<file path="src/rtl/id_counter_ctrl.sv">
// Sequencer/arbiter for the shared 8-bit ID counter: clears it after reset, services
// base-ID loads, and hands out unique IDs to requesters in round-robin order.
module id_counter_ctrl #(
    parameter int unsigned  NUM_REQ    = 4,
    parameter bit           ALLOW_WRAP = 1'b0,
    localparam int unsigned ID_W       = 8
) (
    input  logic               clk,
    input  logic               rst_n,
    input  logic [NUM_REQ-1:0] req,
    output logic [NUM_REQ-1:0] gnt,
    output logic [ID_W-1:0]    id_out,
    output logic               id_valid,
    input  logic               cfg_load,
    input  logic [ID_W-1:0]    cfg_data,
    output logic               cfg_done,
    output logic               exhausted,
    output logic               busy,
    output logic               cnt_rst,
    output logic               cnt_enable,
    output logic               cnt_load,
    output logic [ID_W-1:0]    cnt_load_data,
    output logic               cnt_oe,
    input  logic [ID_W-1:0]    cnt_q
);

    localparam int unsigned PTR_W = (NUM_REQ > 1) ? $clog2(NUM_REQ) : 1;

    typedef enum logic [2:0] {
        S_INIT  = 3'd0,
        S_IDLE  = 3'd1,
        S_LOAD  = 3'd2,
        S_DRIVE = 3'd3,
        S_ISSUE = 3'd4
    } state_t;

    state_t             r_state, w_next;
    logic [PTR_W-1:0]   r_rr, r_win, w_rr_d, w_win_d, w_pick, w_rr_inc;
    logic               w_found;
    logic [ID_W-1:0]    r_id, w_id_d;
    logic [NUM_REQ-1:0] r_gnt, w_gnt_d;
    logic               r_id_valid, w_id_valid_d;
    logic               r_cfg_done, w_cfg_done_d;
    logic               r_exhausted, w_exhausted_d;
    logic               r_busy, w_busy_d;
    logic               r_cnt_enable, w_cnt_enable_d;
    logic               r_cnt_load, w_cnt_load_d;
    logic [ID_W-1:0]    r_cnt_load_data, w_cnt_load_data_d;

    // Round-robin pick: first set request at or after the pointer, ascending mod NUM_REQ
    always_comb begin
        w_found = 1'b0;
        w_pick  = '0;
        for (int unsigned k = 0; k < NUM_REQ; k++) begin
            if (!w_found && req[PTR_W'((32'(r_rr) + k) % NUM_REQ)]) begin
                w_found = 1'b1;
                w_pick  = PTR_W'((32'(r_rr) + k) % NUM_REQ);
            end
        end
    end

    assign w_rr_inc = (r_win == PTR_W'(NUM_REQ - 1)) ? '0 : r_win + PTR_W'(1);

    always_ff @(posedge clk or negedge rst_n) begin
        if (!rst_n) r_state <= S_INIT;
        else        r_state <= w_next;
    end

    always_comb begin
        w_next = r_state;
        case (r_state)
            S_INIT:  w_next = S_IDLE;
            S_IDLE: begin
                if (cfg_load)                    w_next = S_LOAD;
                else if (w_found && !r_exhausted) w_next = S_DRIVE;
            end
            S_LOAD:  w_next = S_IDLE;
            S_DRIVE: w_next = S_ISSUE;
            S_ISSUE: w_next = S_IDLE;
            default: w_next = S_INIT;
        endcase
    end

    // Next values of the registered outputs; grant decision uses req sampled while driving
    always_comb begin
        w_gnt_d           = '0;
        w_id_valid_d      = 1'b0;
        w_cfg_done_d      = 1'b0;
        w_cnt_enable_d    = 1'b0;
        w_cnt_load_d      = 1'b0;
        w_cnt_load_data_d = '0;
        w_exhausted_d     = r_exhausted;
        w_rr_d            = r_rr;
        w_win_d           = r_win;
        w_id_d            = r_id;
        w_busy_d          = (w_next != S_IDLE);
        case (r_state)
            S_IDLE: begin
                if (w_next == S_LOAD) begin
                    w_cnt_load_d      = 1'b1;
                    w_cnt_load_data_d = cfg_data;
                    w_cfg_done_d      = 1'b1;
                    w_exhausted_d     = 1'b0;
                end else if (w_next == S_DRIVE) begin
                    w_win_d = w_pick;
                end
            end
            S_DRIVE: begin
                w_id_d = cnt_q;
                if (req[r_win]) begin
                    w_gnt_d        = NUM_REQ'(1) << r_win;
                    w_id_valid_d   = 1'b1;
                    w_cnt_enable_d = 1'b1;
                end
            end
            S_ISSUE: begin
                if (r_id_valid) begin
                    w_rr_d = w_rr_inc;
                    if (!ALLOW_WRAP && r_id == ID_W'(8'hFF)) w_exhausted_d = 1'b1;
                end
            end
            default: ;
        endcase
    end

    always_ff @(posedge clk or negedge rst_n) begin
        if (!rst_n) begin
            r_gnt           <= '0;
            r_id_valid      <= 1'b0;
            r_cfg_done      <= 1'b0;
            r_cnt_enable    <= 1'b0;
            r_cnt_load      <= 1'b0;
            r_cnt_load_data <= '0;
            r_exhausted     <= 1'b0;
            r_busy          <= 1'b1;
            r_rr            <= '0;
            r_win           <= '0;
            r_id            <= '0;
        end else begin
            r_gnt           <= w_gnt_d;
            r_id_valid      <= w_id_valid_d;
            r_cfg_done      <= w_cfg_done_d;
            r_cnt_enable    <= w_cnt_enable_d;
            r_cnt_load      <= w_cnt_load_d;
            r_cnt_load_data <= w_cnt_load_data_d;
            r_exhausted     <= w_exhausted_d;
            r_busy          <= w_busy_d;
            r_rr            <= w_rr_d;
            r_win           <= w_win_d;
            r_id            <= w_id_d;
        end
    end

    assign cnt_rst       = (r_state == S_INIT);
    assign cnt_oe        = (r_state == S_DRIVE);
    assign gnt           = r_gnt;
    assign id_out        = r_id;
    assign id_valid      = r_id_valid;
    assign cfg_done      = r_cfg_done;
    assign exhausted     = r_exhausted;
    assign busy          = r_busy;
    assign cnt_enable    = r_cnt_enable;
    assign cnt_load      = r_cnt_load;
    assign cnt_load_data = r_cnt_load_data;

endmodule

</file>
<file path="config.mk">
export PLATFORM = asap7
export DESIGN_NAME = id_counter_ctrl
export DESIGN_NICKNAME = d
export VERILOG_FILES = /design/src/rtl/id_counter_ctrl.sv
export SDC_FILE = /design/constraint.sdc
export NUM_CORES = 1
export LEC_CHECK = 0
export ABC_AREA = 1
export BUFFER_PORTS_ARGS = -buffer_cell BUFx2_ASAP7_75t_R
export CAP_MARGIN = 15
export CORE_MARGIN = 1
export CORE_UTILIZATION = 30
export CORNER = BC
export CTS_BUF_LIST = BUFx16f_ASAP7_75t_R
export DETAILED_ROUTE_END_ITERATION = 7
export HOLD_SLACK_MARGIN = 6.0
export SLEW_MARGIN = 10
export SYNTH_ARGS = -nofsm -noshare
export SYNTH_HDL_FRONTEND = slang
export SYNTH_SLANG_ARGS = --single-unit
</file>
<file path="constraint.sdc">
# times in ps, capacitances in fF
create_clock -name clk -period 524 [get_ports clk]
set_input_delay 26.2 -clock clk [delete_from_list [all_inputs] [get_ports clk]]
set_output_delay 26.2 -clock clk [all_outputs]
set_load 5 [all_outputs]
</file>
### Yosys cells after proc, flatten, opt, wreduce, memory -nomap -nowiden

Cells that the tools add are included.

| operators by class | value |
|---|---|
| equality and inequality tests | 12 |
| bitwise logic cells | 1 |
| order comparisons | 5 |
| shift-type cells | 1 |
| muxes and demuxes | 34 |
| reduce and logical (&&, ||, !) cells | 14 |
| $add $sub $neg | 4 |

Operators with widths:

| kind | number |
|---|---|
| $mux 1 | 16 |
| $mux 8 | 2 |
| $lt 2x3->1 const B | 5 |
| $eq 3x2->1 const B | 4 |
| $bmux 1 s2 | 5 |
| $mux 2 | 5 |
| $pmux 3 s3 | 1 |
| $eq 8x8->1 const B | 1 |
| $mux 4 | 2 |
| $mux 3 | 2 |
| $ne 2x2->1 const B | 3 |
| $add 2x1->2 const B | 2 |
| $add 2x2->2 const B | 2 |
| $logic_and 1x1->1 | 4 |
| $logic_not 1->1 | 4 |
| $reduce_and 4->1 | 1 |
| $shl 1x2->4 const A | 1 |
| $eq 3x1->1 const B | 1 |
| $eq 3x3->1 const B | 1 |
| $logic_not 3->1 | 1 |
| $ne 3x1->1 const B | 1 |
| $reduce_and 3->1 | 1 |
| $reduce_or 3->1 | 1 |
| $eq 2x2->1 const B | 1 |
| other kinds (4) | 4 |

| word-level totals | value |
|---|---|
| flip-flop bits (word level) | 31 |
| input bits | 23 |
| output and inout port bits | 28 |

### Longest topological paths before layout

Gate-level depths: netlist of run 1.

| logic depth | value |
|---|---|
| depth after elaboration | 19 |
| gate-level depth with buffers | 11 |
| gate-level depth less buffers | 10 |

### Worst setup path after synthesis of run 1

No wires, ideal clock.

| timing | value |
|---|---|
| path type | reg-to-reg |
| start point | register r_rr[0] |
| end point | register r_win[0] |
| clock period less this slack | 172.4 ps |
| path slack | 351.6 ps |
| setup time | 15.1 ps |
| buffers on the path | 2 |
| cell stages (with the launch flop) | 10 |
| arrival | 157.3 ps |
| data required time | 508.9 ps |
| cells stage by stage | DFFASRHQNx1 BUFx6f BUFx12f NAND2x2 OAI21x1 NAND2x1 OAI21x1 OAI21x1 OAI21x1 AOI21x1 |

| on the way | value |
|---|---|
| longest elaborated chain between the ends | 19 |
| elaborated cells between the ends (all ways) | 33 |
| those cells by class | 3 x add/sub; 2 x eq/ne; 19 x mux; 1 x bitwise; 8 x reduce/logical |

Ends and longest elaborated chain:

| element | RTL line | text |
|---|---|---|
| start, declared | 38 | `logic [PTR_W-1:0] r_rr, r_win, w_rr_d, w_win_d, w_pick, w_rr_inc;` |
| start signal, assigned | 148 | `r_rr <= w_rr_d;` |
| branches (longest 19 deep; another with $add 2x1->2) | - |  |
| end signal, assigned | 149 | `r_win <= w_win_d;` |
| end, declared | 38 |  |

Several ways; the timed one is not identified. The select of a mux whose other input is x is not followed.
A chain may end at the register's enable or synchronous reset.

### Final worst setup path of run 1

| timing | value |
|---|---|
| start point | register r_rr[0] |
| end point | register r_win[1] |

Same word-level chain as after synthesis.

==> impl_metrics.json, run 1 <==
{
  "status": "complete, no violations",
  "synth-warning-count": 1,
  "setup_tns_ps": 0,
  "cts_setup_buffers": 0,
  "path_clk_slew_ps": 7,
  "wl_m3_um": 194,
  "post-route-min-period_ps": 247.5,
  "most-common-layout-cells": "50 x BUFx2, 43 x INVx1, 31 x DFFASRHQNx1, 31 x TIEHIx1, 19 x NOR2x1",
  "synth_cells": 189,
  "cts.sinks": 31,
  "crit_arrival_ps": 263,
  "whs_path_depth": 2,
  "end_kind": "flip-flop",
  "dp_cells": 327,
  "hold_viol_final": 0,
  "insertion_delay_ps": 31,
  "p_leak_uw": 0.01590,
  "finalSetupViolCount": 0,
  "via_count": 1671,
  "yosys-top-cells-area": "DFFASRHQNx1 46%, INVx1 7.4%, NOR2x1 6.5%, NAND2x1 5.8%, NAND2x2 5.7%",
  "yosys.area.top_type": "DFFASRHQNx1",
  "grt_pass1_vias": 1723,
  "drtPass1Iterations": 3,
  "diodes": 0,
  "rsz0062_at_grt": "no",
  "ctsResizeCount": 0,
  "cap_violations": 0,
  "dieHeight_um": 11.21,
  "start_util_pct": 31.09,
  "wl_m4_um": 39,
  "avgSynthCellArea_um2": 0.1345,
  "worstRegToRegCells": 7,
  "setup_ws_ps": 276.5,
  "clock.fmax_mhz": 4041,
  "p_int_uw": 313.8,
  "cts_buffer_depth": 2,
  "crit_path_max_fanout": 15,
  "yosysUniqueCellTypes": 26,
  "worstMarginPinSlew_ps": 151.3,
  "numCtsBuffers": 5,
  "holdBufCountCts": 0,
  "synth.yosys.seq_area_share_pct": 46.22,
  "fin_nets": 291,
  "h-tree-depth": 2,
  "drtIter0Drc": 23,
  "drcViolationCount": 0,
  "synth_top_cell_area_share_pct": 46.22,
  "p_sw_share_pct": 43.75,
  "via_per_inst": 5.003,
  "cts_tree": "done",
  "grt.overflow.total": 0,
  "ios": 51,
  "wl_m2_um": 176,
  "ir_worst_vdd_uv": 3987,
  "finalWirelength_um": 433,
  "gp_congestion": 0.5138,
  "relSlewSlack_pct": 52.71,
  "ys_ff_latch": 31,
  "die_w_um": 11.21,
  "crit_type": "flip-flop to flip-flop",
  "hp-class": "input pin to flip-flop",
  "finClkSkew_ps": 1.723,
  "die_area_um2": 125.6,
  "grt_pass1_wl_um": 731,
  "hpwl_um": 354.5,
  "place_ws_ps": 282.2,
  "netlist_area_um2": 25.43,
  "required_ps": 540,
  "portBuffers": 50,
  "min_period_over_period_pct": 47.23,
  "pwr-share-seq_pct": 27.3,
  "ant_nets": 0,
  "utilization_pct": 40.55,
  "stdcell_count": 334,
  "p_sw_uw": 244.1,
  "rows": 33,
  "syn2layout_area_growth_pct": 30.44,
  "drive_above_1_share_pct": 32.84,
  "grt_use_total_pct": 4.584,
  "wl_per_cell_um": 1.296,
  "cts_root_buffer": "BUFx16f",
  "grt_max_degree": 32,
  "p_comb_share_pct": 50.0,
  "core_um2": 81.79,
  "startpoint_type": "flip-flop",
  "final_common_cell": "BUFx2",
  "clkPwrFrac_pct": 22.7,
  "slew_viol_final": 0,
  "cellPowerDensity_nw_per_um2": 16820
}
[cells in the mapped netlist (all sizes together)]
cell and number:
OR4 2, NAND2 27, AOI21 5, AO31 1, XNOR2 1, OAI21 10
NAND3 1, AO21 11, TIEHI 1, DFFASRHQN 31, INV 45, AND2 12
NOR3 1, OA21 4, AND3 5, NOR2 21, AO22 1, BUF 8
OR3 2
[sequential cells by signal, summed over array words and instances (netlist names)]
name / count
r_win: 2
cnt_load: 1
r_rr: 2
r_state: 3
exhausted: 1
cnt_enable: 1
gnt: 4
busy: 1
cnt_load_data: 8
id_out: 8
[final timing paths]
kind	end	slack [ps]	from
worst max-delay path	r_win[1]	277	r_rr[0]
worst min-delay path	cnt_load_data[3]	7	cfg_data[3]
worst max register to register	r_win[1]	277	r_rr[0]
worst min register to register	exhausted	40	exhausted
max in group asynchronous	busy	463	rst_n
min in group asynchronous	cnt_load_data[0]	11	rst_n
[cell families (layout without fill, tap and decap cells)]
group	Yosys count	in the layout	share of synthesized area, %
flip-flops	31	31	46.22
AO/OA/AOI/OAI	32	32	13.70
buffers and inverters	53	102	11.35
XOR/XNOR	1	1	0.6881
AND/OR/NAND/NOR	71	71	27.87
other	1	31	0.1720
[worst max-delay path, stage by stage, from the launching register on]
cell and delay [ps]:
DFFASRHQNx1 100, XNOR2x1 43, NAND2x1 21, NAND2x2 19
NOR2x2 13, NAND2x1 10, NAND2x1 8, OAI21x1 10
[power by group through the flow]
stage               Clock [uW]  Combinational (uW)  Sequential (uW)
global placement             0                 280              154
finish                     126                 279              153
detailed placement           0                 281              154
floorplan                    0                 252              143
CTS                        127                 282              153
global route               130                 293              156
[through the flow]
step                      total power (uW)  hold slack, ps  cell area [um^2]
after CTS                            562.2           7.112             33.17
final                                557.9           6.989             33.17
after floorplan                      395.0          0.4083             26.74
after detailed placement             435.3           39.48             31.45
after global routing                 579.0           6.691             33.17
after global placement               433.7           39.39             31.45
[per-layer routing]
metal	up-vias	share of wire, %	GRT usage [%]
M1	683	-	-
M2	888	41	9.994
M3	70	45	8.479
M4	30	9.0	2.305
M5	0	5.3	1.821
M6	0	0	0
M7	-	0	0
[final cells by class]
| cell class | instances | area [um^2] |
|---|---|---|
| sequential | 31 | 11.75 |
| multi-input combinational | 104 | 10.75 |
| tap | 66 | 1.925 |
| clock inverter | 2 | 0.1166 |
| timing repair buffer | 50 | 3.645 |
| fill | 442 | 48.62 |
| inverter | 45 | 2.027 |
| tie | 31 | 1.356 |
| clock buffer | 5 | 1.604 |
Note: power is estimated with default switching activity, not from simulation.
==> run 2, diff against run 1 <==
clock period = 260 ps   (was 524 ps; I/O delays follow)
==> run 2 against run 1 <==
- utilization grew 2.4 points
- largest cell class unchanged
- worst hold slack got worse by 0.76 ps
- critical path type unchanged
- power is 110% higher
- largest power group unchanged
- critical endpoint unchanged
==> impl_metrics.json, run 2 (same netlist as run 1, synthesis figures left out) <==
{
  "clock.fmax_mhz": 4891,
  "via_per_inst": 4.900,
  "numCtsBuffers": 5,
  "die_w_um": 11.21,
  "cts_setup_buffers": 0,
  "wl_per_cell_um": 1.256,
  "grt.overflow.total": 0,
  "worstMarginPinSlew_ps": 100.3,
  "core_um2": 81.79,
  "grt_pass1_wl_um": 779,
  "crit_path_max_fanout": 8,
  "drive_above_1_share_pct": 38.78,
  "cp_top_family": "simple AND/OR/NAND/NOR gates",
  "holdBufCountCts": 19,
  "cts_buffer_depth": 2,
  "cap_violations": 0,
  "rsz0062_at_grt": "no",
  "end_kind": "flip-flop",
  "drcViolationCount": 0,
  "post-route-min-period_ps": 204.5,
  "cts.sinks": 31,
  "ant_nets": 0,
  "startpoint_type": "flip-flop",
  "required_ps": 276,
  "diodes": 0,
  "final_common_cell": "BUFx2",
  "finClkSkew_ps": 1.708,
  "slew_viol_final": 0,
  "p_leak_uw": 0.01733,
  "insertion_delay_ps": 31,
  "max_stage_delay_ps": 71,
  "finalSetupViolCount": 0,
  "cts_tree": "done",
  "fin_nets": 316,
  "rows": 33,
  "drtPass1Iterations": 2,
  "gp_congestion": 0.5359,
  "cp_num_buf_inv": 1,
  "portBuffers": 50,
  "relSlewSlack_pct": 68.67,
  "ff_latch_area_um2": 11.75,
  "grt_use_total_pct": 4.777,
  "hpwl_um": 364.7,
  "ctsResizeCount": 0,
  "ios": 51,
  "filler_cell_count": 444,
  "via_count": 1764,
  "cts_root_buffer": "BUFx16f",
  "start_util_pct": 31.09,
  "die_area_um2": 125.6,
  "most-common-layout-cells": "71 x BUFx2, 43 x INVx1, 31 x DFFASRHQNx1, 31 x TIEHIx1, 19 x NOR2x1",
  "syn2layout_area_growth_pct": 38.13,
  "dieHeight_um": 11.21,
  "finalWirelength_um": 452,
  "cp_slowest_cell": "DFFASRHQNx1",
  "hp-class": "input pin to flip-flop",
  "hold_viol_final": 0,
  "setup_tns_ps": 0,
  "status": "complete, no violations",
  "cellPowerDensity_nw_per_um2": 32690,
  "crit_type": "flip-flop to flip-flop",
  "whs_ps": 6.229,
  "drtIter0Drc": 54,
  "path_clk_slew_ps": 8,
  "cp_cell_sequence": "INVx4 > NAND2x2 > NAND2x2 > NAND2x1 > NAND2x2 > NOR2x2 > NAND2x1 > NAND2x1 > OAI21x1",
  "ir_worst_vdd_uv": 6211,
  "multi_input_area_um2": 10.75,
  "grt_max_degree": 32,
  "grt_pass1_vias": 1836,
  "h-tree-depth": 2,
  "crit_arrival_ps": 220,
  "min_period_over_period_pct": 78.64
}
## run 2: changes by cell type in the layout (fill, tap and decap cells not counted)
cell / change
INVx3: +1
BUFx3: +4
BUFx2: +21
## run 2: area by class of cell
cell class,count,share of cell area [%]
multi-input cells,104,30.59
inverters,45,5.770
clock inverters,3,0.5396
well taps,66,5.479
tie cells,31,3.861
repair buffers,75,15.73
flip-flops and latches,31,33.46
clock buffers,5,4.566
## run 2: layer usage
| metal | part of all wire [%] | up-vias | routed length (um) | GRT usage [%] |
|---|---|---|---|---|
| M6 | 0 | 0 | 0 | 0 |
| M4 | 9.7 | 27 | 44 | 2.273 |
| M5 | 4.4 | 0 | 20 | 1.416 |
| M3 | 46 | 83 | 208 | 9.426 |
| M7 | 0 | - | 0 | 0 |
| M2 | 39 | 920 | 178 | 10.25 |
| M1 | - | 734 | - | - |
## run 2: final timing paths
kind                             start               end  slack [ps]  cells after the start
setup / recovery               r_rr[0]          r_win[1]          56                      9
hold / removal             cfg_data[3]  cnt_load_data[3]           6                      3
setup reg to reg               r_rr[0]          r_win[1]          56                      9
hold reg to reg              exhausted         exhausted          40                      1
max in group asynchronous        rst_n              busy         204                      2
min in group asynchronous        rst_n            gnt[3]          10                      2
## run 2: tightest hold or removal path: stages
cell and delay, ps:
BUFx2 10, BUFx2 12, AND2x2 12
## run 2: power breakdown
| group | switching (uW) | internal (uW) |
|---|---|---|
| sequential | 59.7 | 239 |
| combinational | 362 | 227 |
| clock | 82.0 | 179 |
| total | 503 | 645 |
## run 2: stage by stage
step / worst slack, ps / cells / total power (uW) / cell area (um^2) / util [%]
2_1_floorplan: 87.61 / 219 / 796.1 / 26.74 / -
3_3_place_gp: 59.55 / 331 / 884.6 / 31.80 / 38.88
3_5_place_dp: 56.44 / 331 / 887.2 / 31.80 / 38.88
4_1_cts: 55.64 / 358 / 1156 / 34.98 / 42.76
5_1_grt: 46.86 / 360 / 1193 / 35.12 / 42.94
6_report: 55.55 / 360 / 1148 / 35.12 / 42.94
==> run 3, diff against run 2 <==
clock period = 170 ps   (was 260 ps; I/O delays follow)
==> run 3 against run 2 <==
- clock power grew 53%
- wire length increased by 7.7%
- count of clock-buffer cells in the layout unchanged
- clock skew increased by 0.072 ps
- the flow now finishes with violations (setup timing)
==> impl_metrics.json, run 3 (same netlist as run 1, synthesis figures left out) <==
{
  "stdcell_count": 390,
  "path_clk_slew_ps": 8,
  "most-common-layout-cells": "87 x BUFx2, 42 x INVx1, 31 x DFFASRHQNx1, 31 x TIEHIx1, 19 x NOR2x1",
  "end_kind": "flip-flop",
  "via_count": 1908,
  "crit_type": "flip-flop to flip-flop",
  "slew_viol_final": 0,
  "hold_viol_final": 0,
  "dieHeight_um": 11.21,
  "rows": 33,
  "cellPowerDensity_nw_per_um2": 49990,
  "relSlewSlack_pct": 81.31,
  "p_leak_uw": 0.01989,
  "cts.sinks": 31,
  "whs_ps": 8.428,
  "dp_cells": 342,
  "wl_per_cell_um": 1.249,
  "diodes": 0,
  "ir_worst_vdd_uv": 13630,
  "final_common_cell": "BUFx2",
  "h-tree-depth": 2,
  "post-route-min-period_ps": 181.1,
  "worstMarginPinSlew_ps": 59.80,
  "grt.overflow.total": 0,
  "cts_buffer_depth": 2,
  "max_stage_delay_ps": 44,
  "cp_cell_sequence": "BUFx6f > XNOR2x1 > INVx2 > NAND2x2 > NAND2x2 > INVx1 > OAI21x1 > OAI21x1 > AOI21x1",
  "r2r_start": "r_rr[0]",
  "crit_arrival_ps": 197,
  "min_period_over_period_pct": 106.5,
  "cp_top_family": "flip-flops",
  "drtPass1Iterations": 2,
  "finalSetupViolCount": 4,
  "hp-class": "input pin to async pin",
  "grt_pass1_vias": 1973,
  "numCtsBuffers": 5,
  "worstSetupStartpoint": "r_rr[0]",
  "insertion_delay_ps": 31,
  "clock.fmax_mhz": 5523,
  "drtIter0Drc": 27,
  "finalWirelength_um": 487,
  "hpwl_um": 379.7,
  "finClkSkew_ps": 1.779,
  "drcViolationCount": 0,
  "gp_congestion": 0.5270,
  "crit_path_max_fanout": 5,
  "die_w_um": 11.21,
  "cp_num_buf_inv": 3,
  "cap_violations": 0,
  "grt_use_total_pct": 5.068,
  "grt_max_degree": 19,
  "rsz0062_at_grt": "yes",
  "status": "finished, violations left",
  "startpoint_type": "flip-flop",
  "failed_checks": "setup timing",
  "drive_above_1_share_pct": 45.68,
  "setup_ws_ps": -11.08,
  "portBuffers": 50,
  "start_util_pct": 31.09,
  "ant_nets": 0,
  "syn2layout_area_growth_pct": 49.31,
  "cts_root_buffer": "BUFx16f",
  "cp_slowest_cell": "DFFASRHQNx1",
  "cts_tree": "done",
  "grt_pass1_wl_um": 836,
  "via_per_inst": 4.892,
  "ios": 51,
  "core_um2": 81.79,
  "die_area_um2": 125.6,
  "fin_nets": 346,
  "required_ps": 186
}
## run 3: worst min-delay path, cell delays in order
cell	delay, ps
BUFx2	10
BUFx2	11
BUFx2	11
BUFx2	15
## run 3: layout make-up
type                    instances  area [um^2]
clock inverters                 3       0.1895
inverters                      45        2.041
clock buffers                   5        1.604
fillers                       431        43.83
flip-flops and latches         31        11.75
multi-input cells             104        10.92
well taps                      66        1.925
tie cells                      31        1.356
repair buffers                105        8.179
## run 3: path summary, 6_finish.rpt
kind	to	cells after the start	slack, ps
max	r_win[0]	9	-11
min	busy	4	8
max reg2reg	r_win[0]	9	-11
min reg2reg	exhausted	1	40
max in group asynchronous	id_out[4]	5	117
min in group clk	cnt_load_data[3]	4	14
## run 3: timing repair
action	in CTS	in global routing
hold buffers	36	0
endpoints found under the hold margin	35	0
setup buffers	3	0
cloned	1	0
pin swaps	2	9
endpoints found under the setup margin	5	4
gates resized for setup	2	2
## run 3: report_power, final
group	switching, uW	internal, uW
clock	125	274
sequential	71.0	366
combinational	611	452
## run 3: metrics by stage
step	total power [uW]	instance area (um^2)	TNS [ps]	setup WS [ps]	util, %
6_report	1898	37.97	-37.67	-11.08	46.42
5_1_grt	1966	37.97	-62.99	-17.22	46.42
4_1_cts	1897	37.85	-34.04	-9.959	46.27
3_5_place_dp	1445	33.05	-24.71	-10.29	40.41
3_3_place_gp	1440	33.05	-23.60	-9.452	40.41
2_1_floorplan	1217	26.80	-0.3829	-0.3758	-
## run 3: routing by layer
metal  wire (um)  vias to the layer above  track usage (%)
M1             -                      794                -
M2           181                      994            10.60
M3           237                       95            10.37
M4            51                       25            2.532
M5            16                        0            1.180
M6             0                        0                0
M7             0                        -                0
